===== src/rtl/comparator_result_filter.sv =====
// comparator_result_filter
// Debounces the {x,y,z} greater/equal/less code from the 2-bit magnitude
// comparator. A code is published on gt/eq/lt only after STABLE_CYCLES
// identical one-hot samples. Any non-one-hot sample latches a sticky error.
// Published changes are counted with a saturating counter.
module comparator_result_filter #(
  parameter int STABLE_CYCLES = 4,
  parameter int COUNT_WIDTH   = 8
) (
  input  logic                   clock,
  input  logic                   reset_n,
  input  logic                   x,
  input  logic                   y,
  input  logic                   z,
  input  logic                   clear,
  output logic                   gt,
  output logic                   eq,
  output logic                   lt,
  output logic                   stable,
  output logic                   error,
  output logic                   change_pulse,
  output logic [COUNT_WIDTH-1:0] change_count
);

  localparam int CNT_W = $clog2(STABLE_CYCLES + 1);

  typedef enum logic [1:0] {
    IDLE   = 2'd0,
    SETTLE = 2'd1,
    STABLE = 2'd2,
    FAULT  = 2'd3
  } state_t;

  // A comparator result is meaningful only when exactly one flag is set.
  function automatic logic is_one_hot3(input logic [2:0] v);
    return (v == 3'b100) || (v == 3'b010) || (v == 3'b001);
  endfunction

  state_t                   state_q, state_d;
  logic [2:0]               cand_q, cand_d;
  logic [CNT_W-1:0]         cnt_q, cnt_d;
  logic                     pub_valid_q, pub_valid_d;
  logic [2:0]               pub_q, pub_d;
  logic                     stable_q, stable_d;
  logic                     error_q, error_d;
  logic                     pulse_q, pulse_d;
  logic [COUNT_WIDTH-1:0]   count_q, count_d;

  logic [2:0]               sample_s;
  logic                     legal_s;
  logic [CNT_W-1:0]         cnt_inc_s;
  logic                     publish_s;

  assign sample_s  = {x, y, z};
  assign legal_s   = is_one_hot3(sample_s);
  assign cnt_inc_s = cnt_q + CNT_W'(1);

  // Next-state and next-output logic; clear behaves exactly like reset.
  always_comb begin
    state_d     = state_q;
    cand_d      = cand_q;
    cnt_d       = cnt_q;
    pub_valid_d = pub_valid_q;
    pub_d       = pub_q;
    stable_d    = stable_q;
    error_d     = error_q;
    pulse_d     = 1'b0;
    count_d     = count_q;
    publish_s   = 1'b0;

    if (clear) begin
      state_d     = IDLE;
      cand_d      = 3'b000;
      cnt_d       = '0;
      pub_valid_d = 1'b0;
      pub_d       = 3'b000;
      stable_d    = 1'b0;
      error_d     = 1'b0;
      count_d     = '0;
    end else begin
      case (state_q)
        FAULT: begin
          // Only reset or clear leave FAULT; samples are ignored here.
          state_d = FAULT;
        end
        IDLE, SETTLE, STABLE: begin
          if (!legal_s) begin
            state_d     = FAULT;
            error_d     = 1'b1;
            pub_d       = 3'b000;
            stable_d    = 1'b0;
            pub_valid_d = 1'b0;
            cnt_d       = '0;
          end else if ((state_q == IDLE) || (sample_s != cand_q)) begin
            // A new candidate restarts qualification; outputs keep the
            // last published code while it settles.
            cand_d = sample_s;
            cnt_d  = CNT_W'(1);
            if (STABLE_CYCLES == 1) begin
              publish_s = 1'b1;
            end else begin
              state_d  = SETTLE;
              stable_d = 1'b0;
            end
          end else if (state_q == SETTLE) begin
            cnt_d = cnt_inc_s;
            if (cnt_inc_s == CNT_W'(STABLE_CYCLES)) begin
              publish_s = 1'b1;
            end else begin
              state_d = SETTLE;
            end
          end else begin
            state_d = STABLE;
          end
        end
        default: begin
          state_d = FAULT;
          error_d = 1'b1;
        end
      endcase

      if (publish_s) begin
        pub_d       = cand_d;
        stable_d    = 1'b1;
        state_d     = STABLE;
        pub_valid_d = 1'b1;
        // Re-qualifying the same code after a glitch is not a change.
        if (!pub_valid_q || (cand_d != pub_q)) begin
          pulse_d = 1'b1;
          if (&count_q) begin
            count_d = count_q;
          end else begin
            count_d = count_q + COUNT_WIDTH'(1);
          end
        end else begin
          pulse_d = 1'b0;
        end
      end else begin
        pulse_d = 1'b0;
      end
    end
  end

  // State and output registers with synchronous active-low reset.
  always_ff @(posedge clock) begin
    if (!reset_n) begin
      state_q     <= IDLE;
      cand_q      <= 3'b000;
      cnt_q       <= '0;
      pub_valid_q <= 1'b0;
      pub_q       <= 3'b000;
      stable_q    <= 1'b0;
      error_q     <= 1'b0;
      pulse_q     <= 1'b0;
      count_q     <= '0;
    end else begin
      state_q     <= state_d;
      cand_q      <= cand_d;
      cnt_q       <= cnt_d;
      pub_valid_q <= pub_valid_d;
      pub_q       <= pub_d;
      stable_q    <= stable_d;
      error_q     <= error_d;
      pulse_q     <= pulse_d;
      count_q     <= count_d;
    end
  end

  assign gt           = pub_q[2];
  assign eq           = pub_q[1];
  assign lt           = pub_q[0];
  assign stable       = stable_q;
  assign error        = error_q;
  assign change_pulse = pulse_q;
  assign change_count = count_q;

endmodule

===== config.mk =====
export PLATFORM = asap7
export DESIGN_NAME = comparator_result_filter
export DESIGN_NICKNAME = d
export VERILOG_FILES = /design/src/rtl/comparator_result_filter.sv
export SDC_FILE = /design/constraint.sdc
export NUM_CORES = 1
export LEC_CHECK = 0
export BUFFER_PORTS_ARGS = -buffer_cell BUFx2_ASAP7_75t_R
export CORE_ASPECT_RATIO = 1.1
export CORE_MARGIN = 1.2
export CORE_UTILIZATION = 60
export CORNER = BC
export CTS_BUF_LIST = BUFx4_ASAP7_75t_R
export DETAILED_ROUTE_END_ITERATION = 10
export PLACE_DENSITY = 0.85
export SLEW_MARGIN = 30
export SYNTH_ARGS = -nofsm -noshare
export SYNTH_HDL_FRONTEND = slang
export SYNTH_SLANG_ARGS = --single-unit

===== constraint.sdc =====
# times in ps, capacitances in fF
create_clock -name clock -period 390 [get_ports clock]
set_input_delay 19.5 -clock clock [delete_from_list [all_inputs] [get_ports clock]]
set_output_delay 19.5 -clock clock [all_outputs]
set_load 5 [all_outputs]

==> results of run 1 <==
==> cells by family (layout without fill, tap and decap cells) <==
logic type / Yosys count / count (layout) / share of synthesized area [%]
DFF: 23 / 23 / 27.07
xor gates and xnor gates: 8 / 8 / 5.180
and+or+nand+nor: 67 / 67 / 25.43
AOI/OAI and AO/OA: 71 / 71 / 33.31
buffers and inverters: 38 / 50 / 9.005
==> registers in the layout (all words and copies together), names as in the netlist <==
name          count
pub_valid_q       1
change_pulse      1
error             1
cand_q            3
cnt_q             3
change_count      8
pub_q             3
stable            1
state_q           2
==> layer usage <==
layer	global-route usage [%]	part of all wire, %	vias to the layer above
M7	0	0	-
M6	0	0	0
M5	1.908	2.9	0
M4	1.540	7.0	16
M3	15.55	52	92
M2	16.60	38	1045
M1	-	-	754
==> area by class of cell <==
cell class | count | share of cell area (%)
timing repair buffer | 19 | 5.146
sequential | 23 | 24.92
inverter | 27 | 4.388
clock buffer | 4 | 1.517
tap | 48 | 5.200
multi-input combinational | 146 | 58.83
==> worst register-to-register path, delay by kind of cell (launching register included) <==
kind	cells	stage delay [ps]
AO/OA/AOI/OAI	3	79
flip-flops	1	63
AND/OR/NAND/NOR	3	89
==> Yosys cell counts (all sizes together) (2+ instances only) <==
| master | number | area (um^2) |
|---|---|---|
| INV | 27 | 1.181 |
| DFFHQN | 23 | 6.707 |
| AO21 | 16 | 1.400 |
| OA21 | 15 | 1.531 |
| NAND2 | 14 | 1.225 |
| BUF | 11 | 1.050 |
| NOR2 | 11 | 0.9623 |
| OAI21 | 10 | 1.166 |
| OR4 | 10 | 1.021 |
| AND2 | 8 | 0.6998 |
| AOI21 | 7 | 0.8165 |
| OA211 | 7 | 0.8165 |
| AO32 | 6 | 0.6998 |
| OR2 | 6 | 0.6124 |
| OR3 | 6 | 0.5249 |
| AND3 | 5 | 0.4374 |
| AND4 | 4 | 0.4228 |
| XNOR2 | 4 | 0.6415 |
| XOR2 | 4 | 0.6415 |
| AO31 | 2 | 0.4666 |
| AOI211 | 2 | 0.3499 |
| OA22 | 2 | 0.2916 |
==> power by group <==
part	internal [uW]	switching, uW
Clock	24.6	27.4
Sequential	89.8	2.60
Combinational	14.6	17.4
Total	129	47.4
==> worst paths after layout <==
path | from | depth (start not counted) | end | slack, ps
worst max-delay path | state_q[1]$_SDFF_PP0_ | 6 | change_count[0]$_SDFFE_PP0P_ | 147
worst min-delay path | y | 2 | pub_q[1]$_SDFFE_PP0P_ | 12
worst max register to register | state_q[1]$_SDFF_PP0_ | 6 | change_count[0]$_SDFFE_PP0P_ | 147
worst min register to register | change_count[3]$_SDFFE_PP0P_ | 2 | change_count[3]$_SDFFE_PP0P_ | 50
==> per-stage QoR <==
step / setup slack, ps / power (uW)
final: 147.3 / 176.5
after global routing: 142.3 / 180.5
after CTS: 148.9 / 177.6
after detailed placement: 143.7 / 127.6
after global placement: 146.6 / 127.3
after floorplan: 163.5 / 126.0
==> metrics.log, run 1 <==
INFO  metric m3_length = 238 um
INFO  metric worstMarginPinSlew = 66.05 ps
INFO  metric gate_count_after_technology_mapping = 207
INFO  metric fp.dieArea = 77.92 um^2
INFO  metric groute.usage.overall = 7.426%
INFO  metric power.density_cell_area = 6556 nW/um^2
INFO  metric finish.utilization = 68.68%
INFO  metric yosysUniqueCellTypes = 34
INFO  metric endpoint_kind = register
INFO  metric wl_m2 = 172 um
INFO  metric mappedNetlistNets = 213
INFO  metric setup_total_negative_slack = 0 ps
INFO  metric vias = 1907
INFO  metric m4RoutedLength = 32 um
INFO  metric post-place-cells = 263
INFO  metric final_area = 26.91 um^2
INFO  metric cts_setup_buffers = 0
INFO  metric clock_latency = 40 ps
INFO  metric routabilityCongestion = 0.4795
INFO  metric clock_sinks = 23
INFO  metric required = 419 ps
INFO  metric startpoint_type = register
INFO  metric area.growth.synth_to_final = 8.654%
INFO  metric async_flop_share = 0%
INFO  metric fmaxAchievable = 4121 MHz
INFO  metric tritoncts = built
INFO  metric worstPathArrival = 271 ps
INFO  metric buffer_ports.inserted = 19
INFO  metric grt_pass1_wl = 755 um
INFO  metric fp.dieW = 8.526 um
INFO  metric cpMaxStageDelayCell = DFFHQNx1
INFO  metric cts-hold-fix-buffers = 0
INFO  metric route.final.wire_length = 456 um
INFO  metric placement.cell_area = 26.51 um^2
INFO  metric total_clock_buffers_created_by_cts = 3
INFO  metric post_drt_wl_per_cell = 1.708 um
INFO  metric post_synth.cell_area_avg = 0.1197 um^2
INFO  metric drive_above_1_share = 33.33%
INFO  metric synth_ff_type = DFFHQNx1
INFO  metric cts.clk_slew.worst_paths = 19 ps
INFO  metric detailedRoute.firstPassIterationCount = 2
INFO  metric clock_tree.root_cell = BUFx4
INFO  metric fin_crit_sh = 62.23%
INFO  metric grt_pass1_vias = 1753
INFO  metric p_leak = 0.01690 uW
INFO  metric mappedNetlistArea = 24.77 um^2
INFO  metric cts.htree.levels = 1
INFO  metric grt_start_max_net_pins = 19
INFO  metric route.detailed.vias_per_inst = 7.142
INFO  metric drt_iter0_markers = 20
INFO  metric worst-path-buf-inv = 0
INFO  metric hold-worst-slack = 11.95 ps
INFO  metric placementRows = 24
INFO  metric worst-path-max-fanout = 10
INFO  metric fill_cell_instance_count_of_the_final_layout = 225
INFO  metric slew_viol_final = 0
INFO  metric period_minus_slack = 242.7 ps
INFO  metric status = complete, no violations
INFO  metric finish.cell_count_without_fillers = 267
INFO  metric report.final.setup_viol = 0
INFO  metric yosys_register_bits = 23
INFO  metric critical_path.cell_chain = OR2x2 -> OA211x2 -> OA211x2 -> OR2x6 -> OR4x1 -> AOI211x1
INFO  metric setup_repair_after_global_routing_missed_its_margin = no
INFO  metric cp_peak_stage_delay = 63 ps
INFO  metric effective_utilization_at_floorplan = 63.21%
INFO  metric slew_headroom = 79.36%
INFO  metric core_area = 39.19 um^2
INFO  metric timing.max_cap.violations = 0
INFO  metric worst_ir_drop_vdd = 1475 uV
INFO  metric post_cts_resized = 0
INFO  metric most_frequent_standard_cell_in_the_layout_excluding_fill_and_tap_cells = INVx1
INFO  metric antenna_cells_inserted = 0
INFO  metric finalHoldViolations = 0
INFO  metric multiInputGateArea = 15.83 um^2
INFO  metric mostFrequentLayoutCells = INVx1, DFFHQNx1, BUFx2
INFO  metric synth_seq_area_share = 27.07%
INFO  metric half_perimeter_wire_length_after_detailed_placement = 351.2 um
INFO  metric number_of_primary_i_o_pins = 20
INFO  metric cpMostUsedCell = OA211x2
INFO  metric drt_drc_violations_left = 0
INFO  metric synth-warning-count = 1
INFO  metric ff_latch_area = 6.707 um^2
INFO  metric globalRouteOverflowTotal = 0
INFO  metric max-clock-path-buffers = 2
INFO  metric worst_hold_path_type = input port to register
INFO  metric finClkSkew = 2.117 ps
INFO  metric crit_type = register to register
INFO  metric die_h = 9.139 um
INFO  metric cpLargestDelayFamily = simple AND/OR/NAND/NOR gates
INFO  metric drt.antenna.violating_nets = 0
INFO  metric final_net_count = 226
(Power assumes the default switching activity.)
==> run 2: changes to the inputs <==
CORE_UTILIZATION = 55   (was 60)
PLACE_DENSITY = 0.82   (was 0.85)
clock period = 195 ps   (was 390 ps; I/O delays follow)
==> run 2 against run 1 <==
The run now ends with setup timing unresolved. Register-to-register slack worse by 160 ps. Clock power up 85%. Critical path depth up 1. Global-route usage up 0.37 points. Sequential power up 98%. Non-clock buffer count up 48. Setup slack worse by 160 ps. Flip-flop and latch count unchanged. Cell count up 19%. Via count up 12%. Largest cell class unchanged.
==> metrics.log, run 2 (synthesis results as in run 1) <==
INFO  metric status = finished, violations left
INFO  metric violations = setup timing
INFO  metric grt_pass1_wl = 846 um (+12%)
INFO  metric fp.dieArea = 83.04 um^2 (+6.6%)
INFO  metric fp.dieW = 8.798 um (+3.2%)
INFO  metric core_area = 42.65 um^2 (+8.8%)
INFO  metric power.switching_fraction = 27.94% (+1.1 points)
INFO  metric tritoncts = built
INFO  metric p_leak = 0.02312 uW (+37%)
INFO  metric post_drt_wl_per_cell = 1.634 um (-4.3%)
INFO  metric setup_ws = -14.16 ps (-161.5 ps)
INFO  metric total_clock_buffers_created_by_cts = 3 (unchanged)
INFO  metric area.growth.synth_to_final = 27.67%
INFO  metric clock_tree.root_cell = BUFx4
INFO  metric startpoint_type = register
INFO  metric drt.antenna.violating_nets = 0 (unchanged)
INFO  metric cts.clk_slew.worst_paths = 20 ps (about the same)
INFO  metric timing.max_cap.violations = 0 (unchanged)
INFO  metric largest_reg_flops = 8 (unchanged)
INFO  metric effective_utilization_at_floorplan = 58.08% (-5.1 points)
INFO  metric drive_above_1_share = 47.94% (+15 points)
INFO  metric half_perimeter_wire_length_after_detailed_placement = 405 um (+15%)
INFO  metric number_of_primary_i_o_pins = 20 (unchanged)
INFO  metric worstPathArrival = 240 ps (-31 ps)
INFO  metric worst_hold_path_type = input port to register
INFO  metric crit_type = register to register
INFO  metric worst_ir_drop_vdd = 3484 uV (+140%)
INFO  metric power.density_cell_area = 11580 nW/um^2 (+77%)
INFO  metric final_net_count = 274 (+21%)
INFO  metric slew_viol_final = 0 (unchanged)
INFO  metric endpoint_kind = register
INFO  metric setup_total_negative_slack = -122.8 ps (-122.8 ps)
INFO  metric fmaxAchievable = 4781 MHz (+16%)
INFO  metric internal_power = 263.8 uW (+100%)
INFO  metric clock_sinks = 23 (unchanged)
INFO  metric die_h = 9.438 um (+3.3%)
INFO  metric fin_crit_sh = 107.3% (+45 points)
INFO  metric clock_latency = 41 ps (about the same)
INFO  metric cts.htree.levels = 1 (unchanged)
INFO  metric max-clock-path-buffers = 2 (unchanged)
INFO  metric p_sw = 102.3 uW (+120%)
INFO  metric detailedRoute.firstPassIterationCount = 2 (unchanged)
INFO  metric routabilityCongestion = 0.4903 (+2.3%)
INFO  metric clock_power_share = 26.2% (-3.3 points)
INFO  metric comb_power_share = 23.8% (+5.7 points)
INFO  metric period_minus_slack = 209.2 ps (-33.53 ps)
INFO  metric setup_repair_after_global_routing_missed_its_margin = yes
INFO  metric required = 226 ps (-193 ps)
INFO  metric sequentialPowerShare = 49.9% (-2.5 points)
INFO  metric antenna_cells_inserted = 0 (unchanged)
INFO  metric final_area = 31.62 um^2 (+17%)
INFO  metric most_frequent_standard_cell_in_the_layout_excluding_fill_and_tap_cells = BUFx3
INFO  metric placement.cell_area = 30.22 um^2 (+14%)
INFO  metric placementRows = 25 (+4.2%)
INFO  metric worst-path-max-fanout = 6 (-4)
INFO  metric worstMarginPinSlew = 58.03 ps (-8.021 ps)
INFO  metric hold-worst-slack = 0.2780 ps (-11.67 ps)
INFO  metric grt_pass1_vias = 1954 (+11%)
INFO  metric groute.usage.overall = 7.794% (+0.37 points)
INFO  metric route.final.wire_length = 518 um (+14%)
INFO  metric finalHoldViolations = 0 (unchanged)
INFO  metric buffer_ports.inserted = 19 (unchanged)
INFO  metric globalRouteOverflowTotal = 0 (unchanged)
INFO  metric slew_headroom = 81.87% (+2.5 points)
INFO  metric grt_start_max_net_pins = 19 (unchanged)
INFO  metric vias = 2133 (+12%)
INFO  metric route.detailed.vias_per_inst = 6.729 (-5.8%)
INFO  metric report.final.setup_viol = 13 (+13)
INFO  metric drt_drc_violations_left = 0 (unchanged)
INFO  metric fill_cell_instance_count_of_the_final_layout = 228 (+1.3%)
INFO  metric placement.setup.worst_slack = -22.95 ps (-166.6 ps)
INFO  metric drt_iter0_markers = 19 (-5.0%)
INFO  metric mostFrequentLayoutCells = BUFx3, INVx1, DFFHQNx1
INFO  metric cts-hold-fix-buffers = 0 (unchanged)
INFO  metric finClkSkew = 2.848 ps (+0.7313 ps)
-- run 2: metal layers --
layer	global-route usage, %	vias up	wire length (um)
M7	0	-	0
M6	0	0	0
M5	1.558	0	7
M4	1.627	11	48
M3	16.86	123	265
M2	17.27	1149	196
M1	-	850	-
-- run 2: per-stage QoR --
| stage | util, % | total power (uW) | std cells |
|---|---|---|---|
| finish | 74.15 | 366.2 | 317 |
| global route | 74.15 | 375.8 | 317 |
| CTS | 73.74 | 367.5 | 315 |
| detailed placement | 70.87 | 272.4 | 304 |
| global placement | 70.87 | 271.5 | 304 |
| floorplan | - | 252.0 | 207 |
-- run 2: final cells by class --
cell class / count / area (um^2) / area share [%]
clock inverters: 1 / 0.05832 / 0.1844
flip-flops and latches: 23 / 6.736 / 21.30
inverters: 27 / 1.181 / 3.734
multi-input cells: 146 / 16.07 / 50.81
repair buffers: 67 / 5.817 / 18.40
well taps: 50 / 1.458 / 4.610
clock buffers: 3 / 0.3062 / 0.9682
-- run 2: worst paths after layout --
path | startpoint | end | slack [ps] | depth (start not counted)
min reg2reg | change_count[3]$_SDFFE_PP0P_ | change_count[3]$_SDFFE_PP0P_ | 49 | 2
min | reset_n | cand_q[1]$_SDFF_PP0_ | 0.3 | 3
max | cand_q[1]$_SDFF_PP0_ | change_count[1]$_SDFFE_PP0P_ | -14 | 7
max reg2reg | cand_q[1]$_SDFF_PP0_ | change_count[1]$_SDFFE_PP0P_ | -14 | 7
-- run 2: critical path, stage by stage (launching register included) --
cell and delay (ps):
DFFHQNx1 49, BUFx3 21, OR3x1 18, OA211x2 26, AO32x2 33, OR4x1 25
OA22x2 20, OAI21x1 5
-- run 2: power groups by stage --
stage               Sequential (uW)  Combinational, uW  Clock (uW)
floorplan                       188               63.6           0
global placement                190               81.9           0
detailed placement              190               82.7           0
CTS                             183               86.4        98.2
global route                    183               90.4         103
finish                          183               87.3        96.1
-- run 2: repair_timing --
item                                    in CTS  in global routing
hold endpoints to repair                     0                  0
endpoints found under the setup margin      10                 16
setup buffers                                7                  2
gates resized for setup                      8                  0
pin swaps                                   19                 10
